This run uses the IHP SG13G2 PDK with a modified .lib file. The gates' delay, capacitance and power values were changed, so the results differ from those of the original IHP SG13G2. The other PDK files (.lef, .gds, wire RC) are unchanged.

File: src/rtl/led_blink_engine_if.sv
// Configuration write port of the LED blink engine.
// The board controller drives the master side; the engine samples the slave side.
interface led_blink_engine_if #(
  parameter int NUM_CH  = 2,
  parameter int CNT_W   = 16,
  parameter int BURST_W = 8
);
  logic                      cfg_we;
  logic [$clog2(NUM_CH)-1:0] cfg_ch;
  logic [1:0]                cfg_mode;
  logic [CNT_W-1:0]          cfg_half;
  logic [BURST_W-1:0]        cfg_count;

  modport master (
    output cfg_we, cfg_ch, cfg_mode, cfg_half, cfg_count
  );

  modport slave (
    input cfg_we, cfg_ch, cfg_mode, cfg_half, cfg_count
  );
endinterface

File: src/rtl/led_blink_engine.sv
// Multi-channel LED driver with OFF / ON / BLINK / BURST modes, a shared tick
// prescaler and a runtime configuration write port.
module led_blink_engine #(
  parameter int NUM_CH   = 2,
  parameter int CNT_W    = 16,
  parameter int PRESCALE = 11,
  parameter int BURST_W  = 8
) (
  input  logic              CLOCK_50,
  input  logic              reset,
  led_blink_engine_if.slave cfg,
  output logic [NUM_CH-1:0] LEDG,
  output logic [NUM_CH-1:0] busy
);

  localparam int CH_W = $clog2(NUM_CH);
  localparam int PS_W = (PRESCALE > 1) ? $clog2(PRESCALE) : 1;

  typedef enum logic [1:0] {
    MODE_OFF   = 2'b00,
    MODE_ON    = 2'b01,
    MODE_BLINK = 2'b10,
    MODE_BURST = 2'b11
  } mode_e;

  logic [PS_W-1:0] pre_q;
  logic [PS_W-1:0] pre_d;
  logic            tick;

  // Free-running prescaler; config writes never touch it.
  always_comb begin
    tick  = (pre_q == PS_W'(PRESCALE - 1));
    pre_d = tick ? '0 : pre_q + 1'b1;
  end

  always_ff @(posedge CLOCK_50) begin
    if (reset) pre_q <= '0;
    else       pre_q <= pre_d;
  end

  for (genvar c = 0; c < NUM_CH; c++) begin : g_ch
    mode_e              mode_q;
    logic [CNT_W-1:0]   half_q;
    logic [CNT_W-1:0]   phase_q;
    logic [BURST_W-1:0] rem_q;
    logic               led_q;
    logic               busy_q;
    logic               hit;
    logic               run;
    logic               wrap;

    // Out-of-range channel numbers match no channel, so such writes vanish.
    assign hit  = cfg.cfg_we && (cfg.cfg_ch == CH_W'(c));
    assign run  = tick && ((mode_q == MODE_BLINK) || (mode_q == MODE_BURST));
    assign wrap = (phase_q == half_q - 1'b1);

    always_ff @(posedge CLOCK_50) begin
      if (reset) begin
        mode_q  <= MODE_OFF;
        half_q  <= '0;
        phase_q <= '0;
        rem_q   <= '0;
        led_q   <= 1'b0;
        busy_q  <= 1'b0;
      end else if (hit) begin
        half_q  <= (cfg.cfg_half == '0) ? CNT_W'(1) : cfg.cfg_half;
        phase_q <= '0;
        rem_q   <= cfg.cfg_count;
        case (mode_e'(cfg.cfg_mode))
          MODE_OFF: begin
            mode_q <= MODE_OFF;
            led_q  <= 1'b0;
            busy_q <= 1'b0;
          end
          MODE_ON: begin
            mode_q <= MODE_ON;
            led_q  <= 1'b1;
            busy_q <= 1'b0;
          end
          MODE_BLINK: begin
            mode_q <= MODE_BLINK;
            led_q  <= 1'b1;
            busy_q <= 1'b0;
          end
          MODE_BURST: begin
            // An empty burst collapses straight to idle.
            if (cfg.cfg_count != '0) begin
              mode_q <= MODE_BURST;
              led_q  <= 1'b1;
              busy_q <= 1'b1;
            end else begin
              mode_q <= MODE_OFF;
              led_q  <= 1'b0;
              busy_q <= 1'b0;
            end
          end
        endcase
      end else if (run) begin
        if (wrap) begin
          phase_q <= '0;
          led_q   <= ~led_q;
          // Falling edge of a burst pulse consumes one pulse.
          if ((mode_q == MODE_BURST) && led_q) begin
            rem_q <= rem_q - 1'b1;
            if (rem_q == BURST_W'(1)) begin
              mode_q <= MODE_OFF;
              busy_q <= 1'b0;
            end
          end
        end else begin
          phase_q <= phase_q + 1'b1;
        end
      end
    end

    assign LEDG[c] = led_q;
    assign busy[c] = busy_q;
  end

endmodule

File: src/flat_wrapper.sv
// flat-port wrapper written by rule: the top's interface ports become plain ports
module led_blink_engine_flat 
#(
  parameter int NUM_CH   = 2,
  parameter int CNT_W    = 16,
  parameter int PRESCALE = 11,
  parameter int BURST_W  = 8
)
  (CLOCK_50, reset, LEDG, busy, cfg_cfg_we, cfg_cfg_ch, cfg_cfg_mode, cfg_cfg_half, cfg_cfg_count);
  led_blink_engine_if #(.NUM_CH(NUM_CH), .CNT_W(CNT_W), .BURST_W(BURST_W)) cfg_i ();
  input  logic CLOCK_50;
  input  logic reset;
  output logic [NUM_CH-1:0] LEDG;
  output logic [NUM_CH-1:0] busy;
  input wire logic [$bits(cfg_i.cfg_we)-1:0] cfg_cfg_we;
  input wire logic [$bits(cfg_i.cfg_ch)-1:0] cfg_cfg_ch;
  input wire logic [$bits(cfg_i.cfg_mode)-1:0] cfg_cfg_mode;
  input wire logic [$bits(cfg_i.cfg_half)-1:0] cfg_cfg_half;
  input wire logic [$bits(cfg_i.cfg_count)-1:0] cfg_cfg_count;
  assign cfg_i.cfg_we = cfg_cfg_we;
  assign cfg_i.cfg_ch = cfg_cfg_ch;
  assign cfg_i.cfg_mode = cfg_cfg_mode;
  assign cfg_i.cfg_half = cfg_cfg_half;
  assign cfg_i.cfg_count = cfg_cfg_count;
  led_blink_engine #(.NUM_CH(NUM_CH), .CNT_W(CNT_W), .PRESCALE(PRESCALE), .BURST_W(BURST_W)) u_core (.CLOCK_50(CLOCK_50), .reset(reset), .cfg(cfg_i), .LEDG(LEDG), .busy(busy));
endmodule
File: config.mk
export PLATFORM = ihp-sg13g2
export DESIGN_NAME = led_blink_engine_flat
export DESIGN_NICKNAME = d
export VERILOG_FILES = /design/src/rtl/led_blink_engine_if.sv /design/src/rtl/led_blink_engine.sv /design/src/flat_wrapper.sv
export SDC_FILE = /design/constraint.sdc
export NUM_CORES = 1
export LEC_CHECK = 0
export BUFFER_PORTS_ARGS = -buffer_cell sg13g2_buf_2
export CAP_MARGIN = 20
export CORE_MARGIN = 24
export CORE_UTILIZATION = 40
export CTS_CLUSTER_SIZE = 6
export DETAILED_ROUTE_END_ITERATION = 8
export LIB_FILES = /design/modified/sg13g2_stdcell_typ_1p20V_25C.lib
export PLACE_DENSITY_LB_ADDON = 0.1
export SLEW_MARGIN = 20
export SYNTH_ARGS = -nofsm -noshare
export SYNTH_HDL_FRONTEND = slang
export SYNTH_SLANG_ARGS = --single-unit
File: constraint.sdc
create_clock -name CLOCK_50 -period 4.7 [get_ports CLOCK_50]
set_input_delay 0 -clock CLOCK_50 [delete_from_list [all_inputs] [get_ports CLOCK_50]]
set_output_delay 0 -clock CLOCK_50 [all_outputs]
set_load 0.005 [all_outputs]
File: ihp-sg13g2_excerpts/config.mk
# Some lines of ihp-sg13g2/config.mk
# A value set with ?= is a default, which the design's own settings replace.
export DONT_USE_CELLS += \
sg13g2_lgcp_1 \
sg13g2_sighold \
sg13g2_slgcp_1 \
sg13g2_dfrbp_2
export CORE_MARGIN ?= 17.5
export PLACE_DENSITY ?= 0.65
export MIN_ROUTING_LAYER    ?= Metal2
export MAX_ROUTING_LAYER    ?= Metal5
File: ihp-sg13g2_excerpts/tech.lef
# Some lines of ihp-sg13g2/lef/sg13g2_tech.lef
LAYER Metal1
  TYPE ROUTING ;
  DIRECTION HORIZONTAL ;
  PITCH 0.42 ;
  WIDTH 0.16 ;
END Metal1
LAYER Metal2
  TYPE ROUTING ;
  DIRECTION VERTICAL ;
  PITCH 0.48 ;
  WIDTH 0.20 ;
END Metal2
LAYER Metal3
  TYPE ROUTING ;
  DIRECTION HORIZONTAL ;
  PITCH 0.42 ;
  WIDTH 0.20 ;
END Metal3
LAYER Metal4
  TYPE ROUTING ;
  DIRECTION VERTICAL ;
  PITCH 0.48 ;
  WIDTH 0.20 ;
END Metal4
LAYER Metal5
  TYPE ROUTING ;
  DIRECTION HORIZONTAL ;
  PITCH 0.42 ;
  WIDTH 0.20 ;
END Metal5
# Some lines of ihp-sg13g2/lef/sg13g2_stdcell.lef
SITE CoreSite
  CLASS CORE ;
  SIZE 0.48 BY 3.78 ;
END CoreSite
File: ihp-sg13g2_excerpts/setRC.tcl
# Some lines of ihp-sg13g2/setRC.tcl
# kohm/um and pF/um, for estimates until the routed wires are extracted.
set_layer_rc -layer Metal2 -resistance 2.53519E-03 -capacitance 1.69121E-04
set_layer_rc -layer Metal3 -resistance 1.54329E-03 -capacitance 1.82832E-04
set_layer_rc -layer Metal4 -resistance 6.31424E-04 -capacitance 1.66454E-04
set_layer_rc -layer Metal5 -resistance 6.84051E-04 -capacitance 8.57431E-05
set_wire_rc -signal -resistance 2.07259E-03 -capacitance 1.73072E-04
set_wire_rc -clock -resistance 2.48603E-03 -capacitance 1.44812E-04
File: ihp-sg13g2_excerpts/modified/cells.lib
/* modified .lib: these are not the original PDK's values */
/* An excerpt, not the whole library; the values are the modified ones that the flow read. Cells:
   for some kinds of gate, the type with the most total area after synthesis (run 1). Some cells of
   the worst setup path after layout (run 1) are included. Delay tables are given for some arcs of
   that path, cut to the rows and columns near its slews and loads. Of an arc's conditions, only
   those that set its delay on the path are kept. Further tables are examples, with their first few
   index points only. Everything else is left out. */
/* /design/modified/sg13g2_stdcell_typ_1p20V_25C.lib (modified) */
library (sg13g2_stdcell_typ_1p20V_25C) {
  delay_model : table_lookup;
  capacitive_load_unit (1,pf);
  leakage_power_unit : "1pW";
  time_unit : "1ns";
  voltage_unit : "1V";
  nom_voltage : 1.2;
  power_lut_template (POWER_7x7ds1) {
    variable_1 : input_transition_time;
    variable_2 : total_output_net_capacitance;
  }
  lu_table_template (TIMING_DELAY_7x7ds1) {
    variable_1 : input_net_transition;
    variable_2 : total_output_net_capacitance;
  }
  power_lut_template (passive_POWER_7x1ds1) {
    variable_1 : input_transition_time;
  }
  cell (sg13g2_a21oi_1) {
    area : 9.072;
    cell_leakage_power : 72.1205;
    pin (Y) {
      direction : "output";
      function : "!((A1*A2)+B1)";
    }
    pin (A1) {
      direction : "input";
      capacitance : 0.00373726;
      rise_capacitance : 0.00370254;
      fall_capacitance : 0.00377198;
    }
    pin (A2) {
      direction : "input";
      capacitance : 0.00378137;
      rise_capacitance : 0.00383882;
      fall_capacitance : 0.00372392;
    }
    pin (B1) {
      direction : "input";
      capacitance : 0.00356908;
      rise_capacitance : 0.00365651;
      fall_capacitance : 0.00348166;
    }
  }
  cell (sg13g2_a221oi_1) {
    area : 14.5152;
    pin (Y) {
      direction : "output";
      function : "!((A1*A2)+(B1*B2)+C1)";
      timing () {
        related_pin : "B2";
        timing_sense : negative_unate;
        timing_type : combinational;
        when : "(A1 * !A2 * B1 * !C1)";
        cell_rise (TIMING_DELAY_7x7ds1) {
          index_1 ("0.0186, 0.0966");
          index_2 ("0.039, 0.0648");
          values ( \
            "0.417504, 0.630544", \
            "0.446665, 0.660265" \
          );
        }
      }
    }
    pin (A1) {
      direction : "input";
      capacitance : 0.00367852;
      rise_capacitance : 0.00364715;
      fall_capacitance : 0.00370989;
    }
    pin (A2) {
      direction : "input";
      capacitance : 0.00372306;
      rise_capacitance : 0.00378294;
      fall_capacitance : 0.0036632;
    }
    pin (B1) {
      direction : "input";
      capacitance : 0.00362642;
      rise_capacitance : 0.0036161;
      fall_capacitance : 0.00363673;
    }
    pin (B2) {
      direction : "input";
      capacitance : 0.00374553;
      rise_capacitance : 0.00382571;
      fall_capacitance : 0.00366537;
    }
    pin (C1) {
      direction : "input";
      capacitance : 0.00354132;
      rise_capacitance : 0.00363738;
      fall_capacitance : 0.00344525;
    }
  }
  cell (sg13g2_and2_1) {
    area : 9.072;
    pin (X) {
      direction : "output";
      function : "(A*B)";
      timing () {
        related_pin : "B";
        timing_sense : positive_unate;
        timing_type : combinational;
        cell_fall (TIMING_DELAY_7x7ds1) {
          index_1 ("0.0966, 0.174, 0.3294");
          index_2 ("0.001, 0.0234, 0.039");
          values ( \
            "0.0954186, 0.151917, 0.18641", \
            "0.118445, 0.176264, 0.210874", \
            "0.151128, 0.212355, 0.246962" \
          );
        }
      }
    }
    pin (A) {
      direction : "input";
      capacitance : 0.0022883;
      rise_capacitance : 0.00228993;
      fall_capacitance : 0.00228667;
    }
    pin (B) {
      direction : "input";
      capacitance : 0.00228251;
      rise_capacitance : 0.00233055;
      fall_capacitance : 0.00223447;
    }
  }
  cell (sg13g2_and4_1) {
    area : 14.5152;
    cell_leakage_power : 151.909;
    pin (X) {
      direction : "output";
      function : "(A*B*C*D)";
    }
    pin (A) {
      direction : "input";
      capacitance : 0.00213279;
      rise_capacitance : 0.00212076;
      fall_capacitance : 0.00214483;
    }
    pin (B) {
      direction : "input";
      capacitance : 0.00224621;
      rise_capacitance : 0.00227723;
      fall_capacitance : 0.00221518;
    }
    pin (C) {
      direction : "input";
      capacitance : 0.00224207;
      rise_capacitance : 0.00228147;
      fall_capacitance : 0.00220267;
    }
    pin (D) {
      direction : "input";
      capacitance : 0.00224924;
      rise_capacitance : 0.00229713;
      fall_capacitance : 0.00220133;
    }
  }
  cell (sg13g2_buf_1) {
    area : 7.2576;
    cell_leakage_power : 81.6346;
    pin (X) {
      direction : "output";
      function : "A";
      timing () {
        related_pin : "A";
        timing_sense : positive_unate;
        timing_type : combinational;
        cell_fall (TIMING_DELAY_7x7ds1) {
          index_1 ("0.0186, 0.0966");
          index_2 ("0.0234, 0.039, 0.0648, 0.108");
          values ( \
            "0.0776815, 0.102797, 0.144121, 0.213225", \
            "0.102338, 0.127501, 0.168858, 0.237971" \
          );
        }
      }
    }
    pin (A) {
      direction : "input";
      capacitance : 0.00239919;
      rise_capacitance : 0.00243029;
      fall_capacitance : 0.00236809;
    }
  }
  cell (sg13g2_dfrbpq_1) {
    area : 48.9888;
    cell_leakage_power : 296.099;
    pin (Q) {
      direction : "output";
      function : "IQ";
      timing () {
        related_pin : "CLK";
        timing_sense : non_unate;
        timing_type : rising_edge;
        cell_fall (TIMING_DELAY_7x7ds1) {
          index_1 ("0.0186, 0.0966");
          index_2 ("0.0234, 0.039, 0.0648");
          values ( \
            "0.188206, 0.219358, 0.270773", \
            "0.222168, 0.253443, 0.304831" \
          );
        }
      }
    }
    pin (CLK) {
      direction : "input";
      capacitance : 0.00254811;
      rise_capacitance : 0.0027318;
      fall_capacitance : 0.00233379;
      internal_power () {
        rise_power (passive_POWER_7x1ds1) {
          index_1 ("0.0186, 0.0966");
          values ( \
            "0.0161283, 0.0155643" \
          );
        }
      }
    }
    pin (D) {
      direction : "input";
      capacitance : 0.00130605;
      rise_capacitance : 0.00129677;
      fall_capacitance : 0.00131534;
    }
    pin (RESET_B) {
      direction : "input";
      capacitance : 0.00467973;
      rise_capacitance : 0.00468886;
      fall_capacitance : 0.00467211;
    }
    ff (IQ,IQN) {
      clear : "RESET_B'";
      clocked_on : "CLK";
      next_state : "D";
    }
  }
  cell (sg13g2_inv_1) {
    area : 5.4432;
    cell_leakage_power : 33.3917;
    pin (Y) {
      direction : "output";
      function : "!(A)";
      timing () {
        related_pin : "A";
        timing_sense : negative_unate;
        timing_type : combinational;
        cell_rise (TIMING_DELAY_7x7ds1) {
          index_1 ("0.0186, 0.0966");
          index_2 ("0.001, 0.0234, 0.039");
          values ( \
            "0.0189195, 0.0781051, 0.117886", \
            "0.0366467, 0.117189, 0.158555" \
          );
        }
      }
    }
    pin (A) {
      direction : "input";
      capacitance : 0.00243733;
      rise_capacitance : 0.00248132;
      fall_capacitance : 0.00239335;
    }
  }
  cell (sg13g2_mux2_1) {
    area : 18.144;
    cell_leakage_power : 246.339;
    pin (X) {
      direction : "output";
      function : "(!S*A0)+(S*A1)";
      timing () {
        related_pin : "A0";
        timing_sense : positive_unate;
        timing_type : combinational;
        cell_rise (TIMING_DELAY_7x7ds1) {
          index_1 ("0.0186, 0.0966, 0.174");
          index_2 ("0.001, 0.0234");
          values ( \
            "0.0505456, 0.0957274", \
            "0.0732667, 0.118661", \
            "0.0887282, 0.134694" \
          );
        }
      }
    }
    pin (A0) {
      direction : "input";
      capacitance : 0.00300299;
      rise_capacitance : 0.00304885;
      fall_capacitance : 0.00295713;
    }
    pin (A1) {
      direction : "input";
      capacitance : 0.00311538;
      rise_capacitance : 0.00316105;
      fall_capacitance : 0.00306971;
    }
    pin (S) {
      direction : "input";
      capacitance : 0.00545433;
      rise_capacitance : 0.00550432;
      fall_capacitance : 0.00540435;
    }
  }
  cell (sg13g2_nand2_1) {
    area : 7.2576;
    cell_leakage_power : 59.3093;
    pin (Y) {
      direction : "output";
      function : "!(A*B)";
      internal_power () {
        related_pin : "B";
        rise_power (POWER_7x7ds1) {
          index_1 ("0.0186, 0.0966");
          index_2 ("0.001, 0.0234, 0.039");
          values ( \
            "0.00182224, 0.00196007, 0.00193701", \
            "0.00167973, 0.0018329, 0.00183776" \
          );
        }
      }
    }
    pin (A) {
      direction : "input";
      capacitance : 0.00305909;
      rise_capacitance : 0.0031033;
      fall_capacitance : 0.00301487;
    }
    pin (B) {
      direction : "input";
      capacitance : 0.00315681;
      rise_capacitance : 0.00328179;
      fall_capacitance : 0.00303181;
    }
  }
  cell (sg13g2_nand3_1) {
    area : 9.072;
    pin (Y) {
      direction : "output";
      function : "!(A*B*C)";
      timing () {
        related_pin : "A";
        timing_sense : negative_unate;
        timing_type : combinational;
        cell_fall (TIMING_DELAY_7x7ds1) {
          index_1 ("0.3294, 0.6408");
          index_2 ("0.001, 0.0234, 0.039");
          values ( \
            "0.0724578, 0.208509, 0.278803", \
            "0.0943682, 0.269132, 0.353266" \
          );
        }
      }
    }
    pin (A) {
      direction : "input";
      capacitance : 0.00305256;
      rise_capacitance : 0.00309068;
      fall_capacitance : 0.00301443;
    }
    pin (B) {
      direction : "input";
      capacitance : 0.00319006;
      rise_capacitance : 0.0033018;
      fall_capacitance : 0.00307831;
    }
    pin (C) {
      direction : "input";
      capacitance : 0.00315792;
      rise_capacitance : 0.00328627;
      fall_capacitance : 0.00302958;
    }
  }
  cell (sg13g2_nor2_1) {
    area : 7.2576;
    cell_leakage_power : 62.1926;
    pin (Y) {
      direction : "output";
      function : "!(A+B)";
    }
    pin (A) {
      direction : "input";
      capacitance : 0.00370963;
      rise_capacitance : 0.00367486;
      fall_capacitance : 0.0037444;
    }
    pin (B) {
      direction : "input";
      capacitance : 0.00356125;
      rise_capacitance : 0.00365118;
      fall_capacitance : 0.00347131;
    }
  }
  cell (sg13g2_nor4_2) {
    area : 21.7728;
    pin (Y) {
      direction : "output";
      function : "!(A+B+C+D)";
      timing () {
        related_pin : "A";
        timing_sense : negative_unate;
        timing_type : combinational;
        cell_rise (TIMING_DELAY_7x7ds1) {
          index_1 ("0.0186, 0.0966");
          index_2 ("0.001, 0.0468");
          values ( \
            "0.111204, 0.386114", \
            "0.13666, 0.41212" \
          );
        }
      }
    }
    pin (A) {
      direction : "input";
      capacitance : 0.00702583;
      rise_capacitance : 0.00694467;
      fall_capacitance : 0.00710699;
    }
    pin (B) {
      direction : "input";
      capacitance : 0.00697494;
      rise_capacitance : 0.00695377;
      fall_capacitance : 0.00699609;
    }
    pin (C) {
      direction : "input";
      capacitance : 0.00691991;
      rise_capacitance : 0.00695418;
      fall_capacitance : 0.00688564;
    }
    pin (D) {
      direction : "input";
      capacitance : 0.00675144;
      rise_capacitance : 0.00697679;
      fall_capacitance : 0.0065261;
    }
  }
  cell (sg13g2_o21ai_1) {
    area : 9.072;
    cell_leakage_power : 100.046;
    pin (Y) {
      direction : "output";
      function : "!((A1+A2)*B1)";
      timing () {
        related_pin : "A2";
        timing_sense : negative_unate;
        timing_type : combinational;
        cell_fall (TIMING_DELAY_7x7ds1) {
          index_1 ("0.0186, 0.0966");
          index_2 ("0.001, 0.0234");
          values ( \
            "0.0369631, 0.125653", \
            "0.0588117, 0.158617" \
          );
        }
      }
    }
    pin (A1) {
      direction : "input";
      capacitance : 0.00310183;
      rise_capacitance : 0.00318705;
      fall_capacitance : 0.00301661;
    }
    pin (A2) {
      direction : "input";
      capacitance : 0.00307335;
      rise_capacitance : 0.00324534;
      fall_capacitance : 0.00290137;
    }
    pin (B1) {
      direction : "input";
      capacitance : 0.00295286;
      rise_capacitance : 0.00303565;
      fall_capacitance : 0.00287007;
    }
  }
  cell (sg13g2_or2_1) {
    area : 9.072;
    pin (X) {
      direction : "output";
      function : "(A+B)";
      timing () {
        related_pin : "A";
        timing_sense : positive_unate;
        timing_type : combinational;
        cell_rise (TIMING_DELAY_7x7ds1) {
          index_1 ("0.3294, 0.6408, 1.263");
          index_2 ("0.001, 0.0234");
          values ( \
            "0.127838, 0.186019", \
            "0.166939, 0.231522", \
            "0.219602, 0.294146" \
          );
        }
      }
    }
    pin (A) {
      direction : "input";
      capacitance : 0.00244406;
      rise_capacitance : 0.00243471;
      fall_capacitance : 0.00245341;
    }
    pin (B) {
      direction : "input";
      capacitance : 0.00227415;
      rise_capacitance : 0.00232547;
      fall_capacitance : 0.00222282;
    }
  }
  cell (sg13g2_or3_1) {
    area : 12.7008;
    cell_leakage_power : 129.238;
    pin (X) {
      direction : "output";
      function : "(A+B+C)";
    }
    pin (A) {
      direction : "input";
      capacitance : 0.00256829;
      rise_capacitance : 0.00257876;
      fall_capacitance : 0.00255782;
    }
    pin (B) {
      direction : "input";
      capacitance : 0.00250235;
      rise_capacitance : 0.00253874;
      fall_capacitance : 0.00246597;
    }
    pin (C) {
      direction : "input";
      capacitance : 0.00237905;
      rise_capacitance : 0.0024744;
      fall_capacitance : 0.00228371;
    }
  }
  cell (sg13g2_tiehi) {
    area : 7.2576;
    cell_leakage_power : 29.6137;
    pin (L_HI) {
      direction : "output";
      function : "1";
    }
  }
  cell (sg13g2_xnor2_1) {
    area : 14.5152;
    cell_leakage_power : 130.494;
    pin (Y) {
      direction : "output";
      function : "!(A^B)";
      timing () {
        related_pin : "A";
        timing_sense : non_unate;
        timing_type : combinational;
        cell_rise (TIMING_DELAY_7x7ds1) {
          index_1 ("0.0186, 0.0966");
          index_2 ("0.001, 0.0234, 0.039");
          values ( \
            "0.0342695, 0.117441, 0.174099", \
            "0.0516208, 0.137707, 0.194594" \
          );
        }
      }
      internal_power () {
        related_pin : "B";
        rise_power (POWER_7x7ds1) {
          index_1 ("0.0186, 0.0966, 0.174");
          index_2 ("0.001, 0.0234");
          values ( \
            "0.00970469, 0.00966435", \
            "0.00929331, 0.00948565", \
            "0.00930012, 0.00950265" \
          );
        }
      }
    }
    pin (A) {
      direction : "input";
      capacitance : 0.00680237;
      rise_capacitance : 0.00684253;
      fall_capacitance : 0.00676221;
    }
    pin (B) {
      direction : "input";
      capacitance : 0.00615686;
      rise_capacitance : 0.00618263;
      fall_capacitance : 0.00613108;
    }
  }
}
The following results are with the modified .lib, not the original.
# == The excerpt's cells in the synthesized netlist (run 1) ==
# synth_cell_usage
cell,n,area_um2
dfrbpq_1,92,4507.0
nand2_1,93,675.0
xnor2_1,32,464.5
nor2_1,60,435.5
a21oi_1,46,417.3
buf_1,50,362.9
o21ai_1,32,290.3
nand3_1,29,263.1
and4_1,15,217.7
mux2_1,10,181.4
a221oi_1,8,116.1
or3_1,9,114.3
inv_1,18,98.0
and2_1,10,90.7
nor4_2,4,87.1
or2_1,9,81.6
tiehi,1,7.3
types not in the excerpt (16),193,2155.1
all cells,711,10564.9

# == Slew, load and delay along the final worst setup path (run 1) ==
# Loads are pin plus wire capacitance. Wire resistance can move a delay away from a plain table lookup.
# layout_launch
path_kind,reg-to-reg
launch_clk_at_ns,0.2101
# layout_arcs
cell,arc,edge_in_out,wire_delay_in_ns,input_transition_ns,fanout,output_load_pF,arc_delay_ns
dfrbpq_1,CLK to Q,rise to fall,0.0000,0.0194,6,0.0287,0.1991
nor4_2,A to Y,fall to rise,0.0002,0.0843,7,0.0366,0.3467
nand3_1,A to Y,rise to fall,0.0005,0.3537,3,0.0146,0.1585
and2_1,B to X,fall to fall,0.0001,0.1296,1,0.0049,0.1152
a221oi_1,B2 to Y,fall to rise,0.0000,0.0283,7,0.0415,0.4406
or2_1,A to X,rise to rise,0.0006,0.5296,1,0.0038,0.1607
o21ai_1,A2 to Y,rise to fall,0.0000,0.0352,2,0.0082,0.0707
buf_1,A to X,fall to fall,0.0000,0.0908,8,0.0359,0.1202
buf_1,A to X,fall to fall,0.0007,0.0840,8,0.0436,0.1304
nor2_1,A to Y,fall to rise,0.0008,0.1007,1,0.0028,0.0774
# layout_capture
t_arrival_ns,2.0326
required_time_ns,4.8012
slack_ns,2.7686

The following results are with the modified .lib, not the original.
==> metrics.yaml, run 1 <==
p_per_area_mw_per_mm2: 226
clock-sinks: 92
maxSlewHeadroom: 0.789
leakagePower_nw: 480
drv_fanout: 1
worst_pin_slew_ps: 530
drv_slew: 0
nets: 885
cts_tree: "built"
synth_xor_area_frac: 0.0811
cp.buffers_inverters: 2
dpl_cell_area_mm2: 0.0113
vdd_drop_max_uv: 4140
yosysTopAreaCell: "dfrbpq_1"
vias: 5123
period_minus_slack_ps: 1930
clk_latency_ps: 210
h-tree-depth: 4
startpoint_type: "flop"
cp_max_fo: 8
num_tap_cells: 0
avgSynthCellArea_um2: 14.9
antenna_found_initial: 0
drive_above_1_share: 0.0735
slowest_delay_ps: 440
gp_congestion: 0.458
drcViolationCount: 0
start_util: 0.410
synthToLayoutAreaGrowth_pct: 18.2
cts_buffers: 17
rows: 42
dp_slack_ps: 2800
synth-seq-cells: 92
critPathTopFamily: "simple AND/OR/NAND/NOR gates"
track_usage: 0.0617
synth_top_area_frac: 0.427
antenna_left: 0
core_area_mm2: 0.0258
synth-seq-area-share: 0.427
post-route-period-util: 0.411
fmax_mhz: 518
synth_comb_area_leader: "simple AND/OR/NAND/NOR gates"
synthDistinctLibCells: 33
synth.area.mux_share: 0.0172
end_kind: "flop"
critPathSlowestCell: "a221oi_1"
antennaDiodeCount: 0
hpwlAfterDp_um: 15700
portBuffers: 33
grt_pass1_wl_um: 32000
failed_checks: "max-fanout violations"
synth_compound_area_frac: 0.0918
drtPass1Iterations: 5
wl_metal3_um: 8270
status: "finished with violations"
grt-ovfl-total: 0
avgViaCountPerCell: 5.98
dieHeight_um: 211
wl_per_cell_um: 23.6
routedLengthmetal2_um: 11300
postRouteWirelength_um: 20300
ys_top_cells_by_area: "dfrbpq_1 (43%), nand2_1 (6.4%), xnor2_1 (4.4%)"
crit_type: "reg2reg"
synth_cells: 711
hold_viol: 0
drt_iter0_drc: 324
clockBufferDepth: 2
cts_root_buf: "buf_8"
rsz0062_at_grt: "false"
hp-class: "in2reg"
finClkSkew_ps: 4.30
grt_start_max_net_pins: 17
critPathArrivalTime_ps: 2030
fin_setup_tns_ps: 0
syn_area_mm2: 0.0106
post-cts-setup-buffers: 0
wl_metal4_um: 633
finalInstanceArea_mm2: 0.0125
setup_viol: 0
synth-simple-area-share: 0.331
path_clk_slew_ps: 20
die-area_mm2: 0.0443
grt_pass1_vias: 5090
ios: 34
yosys_warnings: 1
die_x_um: 211
crit_required_ps: 4800
max-cap-violations: 0
fin_ws_ps: 2770
crit_chain: "nor4_2, nand3_1, and2_1, a221oi_1, or2_1, o21ai_1, buf_1, buf_1, nor2_1"
critPathMostFrequentCell: "buf_1"
fin_util: 0.485
==> layout make-up <==
class                           instances  area, µm²
Fill cell                            1534      13300
Inverter                               18       98.0
Clock buffer                           21        786
Sequential cell                        92       4510
Tie cell                               92        668
Timing Repair Buffer                   92        927
Multi-Input combinational cell        542       5500
==> tightest hold or removal path: stages <==
cell and delay (ps):
buf_2 50, o21ai_1 110, nor3_1 50
==> synthesized netlist by cell type <==
| cell type | count |
|---|---|
| or4_1 | 6 |
| a221oi_1 | 8 |
| mux2_1 | 10 |
| or2_1 | 9 |
| or3_1 | 9 |
| nand4_1 | 21 |
| and2_1 | 10 |
| o21ai_1 | 32 |
| buf_2 | 5 |
| nand3_1 | 29 |
| and4_1 | 15 |
| buf_1 | 50 |
| nand2_1 | 93 |
| nor3_1 | 28 |
| or2_2 | 2 |
| nor3_2 | 2 |
| a21oi_1 | 46 |
| xnor2_1 | 32 |
| and3_1 | 9 |
| nor4_1 | 29 |
| nor4_2 | 4 |
| nand2b_1 | 14 |
| a21o_1 | 3 |
| or3_2 | 1 |
| tiehi | 1 |
| nor2b_1 | 24 |
| a22oi_1 | 10 |
| inv_1 | 18 |
| dfrbpq_1 | 92 |
| nor2_1 | 60 |
| xor2_1 | 27 |
| nand3b_1 | 9 |
| buf_4 | 3 |
==> flip-flops by register name (all words and copies together), names as in the netlist <==
name	count
u_core.g_ch.half_q	32
u_core.pre_q	4
u_core.g_ch.rem_q	16
u_core.g_ch.mode_q	4
u_core.g_ch.led_q	2
u_core.g_ch.busy_q	2
u_core.g_ch.phase_q	32
==> repair_timing <==
action | CTS | global route
hold endpoints to repair | 37 | 0
hold buffers | 22 | 0
resized for setup | 0 | 0
==> path summary, 6_finish.rpt <==
path | from | end | slack [ps] | cells after the start
max reg2reg | u_core.g_ch[0].half_q[0]$_SDFFE_PP0P_ | u_core.g_ch[0].phase_q[15]$_SDFFE_PP0P_ | 2770 | 9
max | u_core.g_ch[0].half_q[0]$_SDFFE_PP0P_ | u_core.g_ch[0].phase_q[15]$_SDFFE_PP0P_ | 2770 | 9
min | cfg_cfg_count[0] | u_core.g_ch[1].rem_q[0]$_SDFFE_PP0P_ | 40 | 3
min reg2reg | u_core.g_ch[0].mode_q[0]$_SDFFE_PP0P_ | u_core.g_ch[0].mode_q[0]$_SDFFE_PP0P_ | 250 | 2
==> where the power goes <==
group	internal (W)	switching, W
Combinational	0.0000980	0.000107
Sequential	0.00160	0.0000187
Clock	0.000757	0.000246
Total	0.00245	0.000372
==> through the flow <==
stage	hold WS (ps)	total power, W	std cells
after floorplan	80.3	0.00177	802
after global placement	153	0.00181	814
after detailed placement	153	0.00181	814
after CTS	14.3	0.00284	857
after global routing	24.5	0.00289	857
final	35.7	0.00283	857
==> routing by layer <==
metal | up-vias | track usage | part of all wire
Metal5 | - | 0 | 0
Metal4 | 0 | 0.00108 | 0.031
Metal3 | 113 | 0.0924 | 0.41
Metal2 | 2280 | 0.161 | 0.56
Metal1 | 2730 | - | -
==> cell families after synthesis <==
logic type      Yosys count
compound gates           99
xor+xnor                 59
buf+inv                  76
flops                    92
mux                      10
other cells               1
simple gates            374
==> placed cells by master, fill, tap and decap left out <==
| master | synthesis | final |
|---|---|---|
| nand2_1 | 93 | 93 |
| dfrbpq_1 | 92 | 92 |
| tiehi | 1 | 92 |
| nor2_1 | 60 | 60 |
| a21oi_1 | 46 | 46 |
| buf_2 | 5 | 37 |
| buf_1 | 50 | 37 |
| xnor2_1 | 32 | 32 |
| o21ai_1 | 32 | 32 |
| nor4_1 | 29 | 29 |
| nand3_1 | 29 | 29 |
| nor3_1 | 28 | 28 |
| xor2_1 | 27 | 27 |
| nor2b_1 | 24 | 24 |
| dlygate4sd3_1 | 0 | 22 |
| nand4_1 | 21 | 21 |
| inv_1 | 18 | 18 |
| buf_16 | 0 | 16 |
| and4_1 | 15 | 15 |
| nand2b_1 | 14 | 14 |
| a22oi_1 | 10 | 10 |
| mux2_1 | 10 | 10 |
| and2_1 | 10 | 10 |
| or3_1 | 9 | 9 |
| nand3b_1 | 9 | 9 |
| or2_1 | 9 | 9 |
| and3_1 | 9 | 9 |
| a221oi_1 | 8 | 8 |
| or4_1 | 6 | 6 |
| nor4_2 | 4 | 4 |
| a21o_1 | 3 | 3 |
| or2_2 | 2 | 2 |
| nor3_2 | 2 | 2 |
| or3_2 | 1 | 1 |
| buf_8 | 0 | 1 |
(Power assumes the default switching activity.)
==> run 2, diff against run 1 <==
clock period = 1.9 ns   (was 4.7 ns; I/O delays follow)
The following results are with the modified .lib, not the original.
==> metrics.yaml, run 2 (synthesis gave the netlist of run 1 again) <==
end_kind: "flop"
crit_chain: "or3_1, or4_1, xnor2_1, nor4_1, nand4_1, nor4_1, o21ai_1"
crit_type: "reg2reg"
antenna_found_initial: 0  # unchanged
post-route-period-util: 0.871  # +0.460
reg_top3: "u_core.g_ch.half_q (32), u_core.g_ch.phase_q (32), u_core.g_ch.rem_q (16)"
status: "finished with violations"
critPathArrivalTime_ps: 1740  # -290 ps
portBuffers: 33  # unchanged
die-area_mm2: 0.0443  # unchanged
drtPass1Iterations: 4  # -1
fmax_mhz: 604  # +17%
worstRegToRegCells: 7  # -2
holdPathStages: 3  # unchanged
grt_pass1_wl_um: 32400  # +1.1%
dp_slack_ps: 194  # -2600 ps
vias: 5162  # +0.76%
hold_viol: 0  # unchanged
drv_fanout: 1  # unchanged
hp-class: "in2reg"
cts_root_buf: "buf_8"
period_minus_slack_ps: 1660  # -276 ps
hpwlAfterDp_um: 15700  # -0.10%
rows: 42  # unchanged
final_common_cell: "nand2_1"
max-cap-violations: 0  # unchanged
grt_pass1_vias: 5129  # +0.77%
synthToLayoutAreaGrowth_pct: 18.5
cts_tree: "built"
antenna_left: 0  # unchanged
slowest_delay_ps: 330  # -110 ps
path_clk_slew_ps: 20  # about the same
critPathMostFrequentCell: "nor4_1"
hp-start: "cfg_cfg_count[1]"
wl_per_cell_um: 23.6  # -0.15%
finClkSkew_ps: 4.93  # +0.623 ps
avgViaCountPerCell: 6.00  # +0.29%
clockBufferDepth: 2  # unchanged
dieHeight_um: 211  # unchanged
startpoint_type: "flop"
clock-sinks: 92  # unchanged
core_area_mm2: 0.0258  # unchanged
h-tree-depth: 4  # unchanged
grt_start_max_net_pins: 17  # unchanged
die_x_um: 211  # unchanged
crit_required_ps: 1990  # -2810 ps
vdd_drop_max_uv: 9630  # +130%
num_tap_cells: 0  # unchanged
leakagePower_nw: 478  # -0.58%
fin_setup_tns_ps: 0  # unchanged
fin_ws_ps: 245  # -2520 ps
drt_iter0_drc: 282  # -13%
start_util: 0.410  # unchanged
nets: 889  # +0.45%
setup_viol: 0  # unchanged
rsz0062_at_grt: "false"
drive_above_1_share: 0.0767  # +0.00314
drcViolationCount: 0  # unchanged
antennaDiodeCount: 0  # unchanged
track_usage: 0.0627  # +0.00108
drv_slew: 0  # unchanged
ios: 34  # unchanged
worst_pin_slew_ps: 381  # -149 ps
r2r_start: "u_core.g_ch[1].half_q[1]$_SDFFE_PP0P_"
mostFrequentLayoutCells: "nand2_1 (93), dfrbpq_1 (92), tiehi (92)"
min_to: "u_core.g_ch[0].rem_q[1]$_SDFFE_PP0P_"
r2r-end: "u_core.g_ch[1].busy_q$_SDFFE_PP0P_"
p_per_area_mw_per_mm2: 558  # +150%
r2r_slack_ps: 240  # -2520 ps
postRouteWirelength_um: 20300  # +0.31%
critPathSlowestCell: "nor4_1"
clk_latency_ps: 210  # about the same
startpoint: "u_core.g_ch[1].half_q[1]$_SDFFE_PP0P_"
cts_buffers: 17  # unchanged
timing.hold.ws_ps: 15.6  # -20.0 ps
maxSlewHeadroom: 0.848  # +0.0593
failed_checks: "max-fanout violations"
post-cts-setup-buffers: 0  # unchanged
cp_max_fo: 6  # -2
grt-ovfl-total: 0  # unchanged
gp_congestion: 0.462  # +0.85%
==> run 2: what timing repair did <==
| action | in CTS | in global routing |
|---|---|---|
| endpoints found under the setup margin | 0 | 8 |
| resized for setup | 0 | 1 |
| hold endpoints to repair | 36 | 0 |
| hold buffers | 19 | 0 |
==> run 2: layout make-up <==
| type | instances | area, µm² |
|---|---|---|
| fill | 1542 | 13200 |
| multi-input combinational | 542 | 5510 |
| sequential | 92 | 4510 |
| timing repair buffer | 96 | 947 |
| clock buffer | 21 | 786 |
| tie | 92 | 668 |
| inverter | 18 | 98.0 |
==> run 2: worst max-delay path, delay by kind of cell, from the launching register on <==
family          cells  cell delay [ps]
compound gates      1              130
flops               1              190
xor+xnor            1               90
simple gates        5             1130
==> run 2: where the power goes <==
group	internal (W)	switching [W]
Combinational	0.000247	0.000266
Clock	0.00187	0.000601
Sequential	0.00396	0.0000483
Total	0.00607	0.000916
==> run 2: worst max path at each step <==
stage / to / cells past startpoint / slack, ps
global route: u_core.g_ch[1].phase_q[10]$_SDFFE_PP0P_ / 9 / 90
CTS: u_core.g_ch[1].phase_q[9]$_SDFFE_PP0P_ / 9 / 190
global placement: u_core.g_ch[1].phase_q[7]$_SDFFE_PP0P_ / 9 / 220
floorplan: u_core.g_ch[1].rem_q[2]$_SDFFE_PP0P_ / 9 / 240
finish: u_core.g_ch[1].busy_q$_SDFFE_PP0P_ / 7 / 240
detailed placement: u_core.g_ch[1].phase_q[9]$_SDFFE_PP0P_ / 9 / 190
==> run 2: layer usage <==
metal | routed length [µm] | share of wire | up-vias | global-route usage
Metal1 | - | - | 2750 | -
Metal2 | 11600 | 0.57 | 2271 | 0.167
Metal3 | 8100 | 0.40 | 134 | 0.0909
Metal4 | 563 | 0.028 | 7 | 0.00167
Metal5 | 38 | 0.0019 | - | 0
==> run 2: metrics by stage <==
step	cell area (µm²)	util	instances	power [W]
after floorplan	11200	-	802	0.00438
after global placement	11400	0.443	821	0.00449
after detailed placement	11400	0.443	821	0.00450
after CTS	12500	0.486	861	0.00703
after global routing	12500	0.486	861	0.00717
final	12500	0.486	861	0.00699
==> run 3, diff against run 2 <==
--- a/config.mk
+++ b/config.mk
@@ -14,3 +14,3 @@
 export LIB_FILES = /design/modified/sg13g2_stdcell_typ_1p20V_25C.lib
-export PLACE_DENSITY_LB_ADDON = 0.1
+export PLACE_DENSITY = 0.59
 export SLEW_MARGIN = 20
==> constraint.sdc (replaced) <==
create_clock -name CLOCK_50 -period 1.9 [get_ports CLOCK_50]
set_input_delay 0.19 -clock CLOCK_50 [delete_from_list [all_inputs] [get_ports CLOCK_50]]
set_output_delay 0.19 -clock CLOCK_50 [all_outputs]
set_load 0.005 [all_outputs]
The following results are with the modified .lib, not the original.
==> metrics.yaml, run 3 (synthesis gave the netlist of run 1 again) <==
cp_max_fo: 7  # +1
dpl_cell_area_mm2: 0.0114  # +0.25%
hpwlAfterDp_um: 16000  # +2.0%
finalInstanceArea_mm2: 0.0122  # -2.3%
post-cts-setup-buffers: 0  # unchanged
slowest_delay_ps: 300  # -30 ps
path_clk_slew_ps: 20  # about the same
portBuffers: 33  # unchanged
dieHeight_um: 211  # unchanged
mostFrequentLayoutCells: "nand2_1 (93), dfrbpq_1 (92), tiehi (92)"
highest_layer: "Metal4"
instances_no_fill: 846  # -1.7%
failed_checks: "max-fanout violations"
hp-class: "in2reg"
drv_fanout: 1  # unchanged
gp_congestion: 0.463  # +0.22%
hold_viol: 0  # unchanged
finClkSkew_ps: 8.83  # +3.90 ps
drt_iter0_drc: 283  # +0.35%
antenna_found_initial: 0  # unchanged
antennaDiodeCount: 0  # unchanged
vdd_drop_max_uv: 6610  # -31%
nets: 874  # -1.7%
cts_buffers: 17  # unchanged
avgViaCountPerCell: 6.07  # +1.3%
drive_above_1_share: 0.0768  # +0.000177
crit_chain: "nor4_1, nand3_1, nor4_1, a221oi_1, buf_1, or2_1, o21ai_1, buf_1, nor2_1"
grt-ovfl-total: 0  # unchanged
rows: 42  # unchanged
dp.cells: 825  # +0.49%
setup_viol: 0  # unchanged
drtPass1Iterations: 5  # +1
crit_required_ps: 2000  # about the same
grt_pass1_wl_um: 32500  # +0.42%
status: "finished with violations"
fmax_mhz: 613  # +1.4%
die_x_um: 211  # unchanged
wl_metal4_um: 406  # -28%
track_usage: 0.0617  # -0.00102
p_per_area_mw_per_mm2: 569  # +1.9%
start_util: 0.410  # unchanged
wl_per_cell_um: 23.7  # +0.50%
reg_top3: "u_core.g_ch.half_q (32), u_core.g_ch.phase_q (32), u_core.g_ch.rem_q (16)"
intPower_w: 0.00605  # -0.47%
max-cap-violations: 0  # unchanged
critPathArrivalTime_ps: 1740  # about the same
p_switching_w: 0.000911  # -0.58%
final_common_cell: "nand2_1"
clockBufferDepth: 2  # unchanged
end_kind: "flop"
cts_resized: 0  # unchanged
drcViolationCount: 0  # unchanged
startpoint_type: "flop"
h-tree-depth: 4  # unchanged
postRouteWirelength_um: 20100  # -1.3%
clk_latency_ps: 210  # about the same
leakagePower_nw: 483  # +1.1%
clockPowerShare: 0.355  # about the same
grt_pass1_vias: 5211  # +1.6%
ios: 34  # unchanged
worst_pin_slew_ps: 350  # -30.9 ps
period_minus_slack_ps: 1630  # -22.6 ps
num_tap_cells: 0  # unchanged
maxSlewHeadroom: 0.860  # +0.0123
crit_type: "reg2reg"
synthToLayoutAreaGrowth_pct: 15.7
wl_metal3_um: 7980  # -1.5%
cts_root_buf: "buf_8"
hold_buffers: 0  # -19
critPathTopFamily: "simple AND/OR/NAND/NOR gates"
cts_tree: "built"
switching_share: 0.131  # about the same
core_area_mm2: 0.0258  # unchanged
drv_slew: 0  # unchanged
vias: 5137  # -0.48%
fin_setup_tns_ps: 0  # unchanged
routedLengthmetal2_um: 11700  # +0.51%
fin_util: 0.475  # -0.0113
timing.hold.ws_ps: 133  # +118 ps
p_seq_frac: 0.576  # +0.003
post-route-period-util: 0.859  # -0.0119
clock-sinks: 92  # unchanged
pwr-share-comb: 0.069  # -0.004
antenna_left: 0  # unchanged
cp.buffers_inverters: 2  # +2
critPathSlowestCell: "nor4_1"
die-area_mm2: 0.0443  # unchanged
grt_start_max_net_pins: 17  # unchanged
rsz0062_at_grt: "false"
## run 3: worst paths after layout
| path | cells past startpoint | slack [ps] | startpoint | end |
|---|---|---|---|---|
| setup / recovery | 9 | 270 | u_core.g_ch[0].half_q[6]$_SDFFE_PP0P_ | u_core.g_ch[0].phase_q[15]$_SDFFE_PP0P_ |
| hold / removal | 3 | 130 | cfg_cfg_half[13] | u_core.g_ch[0].half_q[13]$_SDFFE_PP0P_ |
| setup reg to reg | 9 | 270 | u_core.g_ch[0].half_q[6]$_SDFFE_PP0P_ | u_core.g_ch[0].phase_q[15]$_SDFFE_PP0P_ |
| hold reg to reg | 1 | 250 | u_core.pre_q[0]$_SDFF_PP0_ | u_core.pre_q[0]$_SDFF_PP0_ |
## run 3: area by class of cell
type                            instances  area, µm²
Fill cell                            1550      13500
Multi-Input combinational cell        542       5500
Sequential cell                        92       4510
Clock buffer                           21        786
Tie cell                               92        668
Timing Repair Buffer                   81        666
Inverter                               18       98.0
## run 3: worst reg2reg max path, stage delays in order, from the launching register on
cell,delay (ps)
dfrbpq_1,190
nor4_1,300
nand3_1,160
nor4_1,160
a221oi_1,70
buf_1,120
or2_1,110
o21ai_1,210
buf_1,150
nor2_1,60
## run 3: routing by layer
layer | global-route usage | vias up
Metal3 | 0.0901 | 105
Metal5 | 0 | -
Metal1 | - | 2717
Metal2 | 0.165 | 2315
Metal4 | 0 | 0
## run 3: power groups by stage
stage                     sequential, W  combinational, W  clock, W
after CTS                       0.00401          0.000472   0.00251
after floorplan                 0.00401          0.000376         0
after global placement          0.00403          0.000462         0
after detailed placement        0.00403          0.000470         0
final                           0.00401          0.000477   0.00247
after global routing            0.00401          0.000526   0.00259
## run 3: per-stage QoR
step                total power (W)  worst slack [ps]
floorplan                   0.00438               238
global placement            0.00449               297
detailed placement          0.00450               291
CTS                         0.00699               272
global route                0.00713               112
finish                      0.00696               267
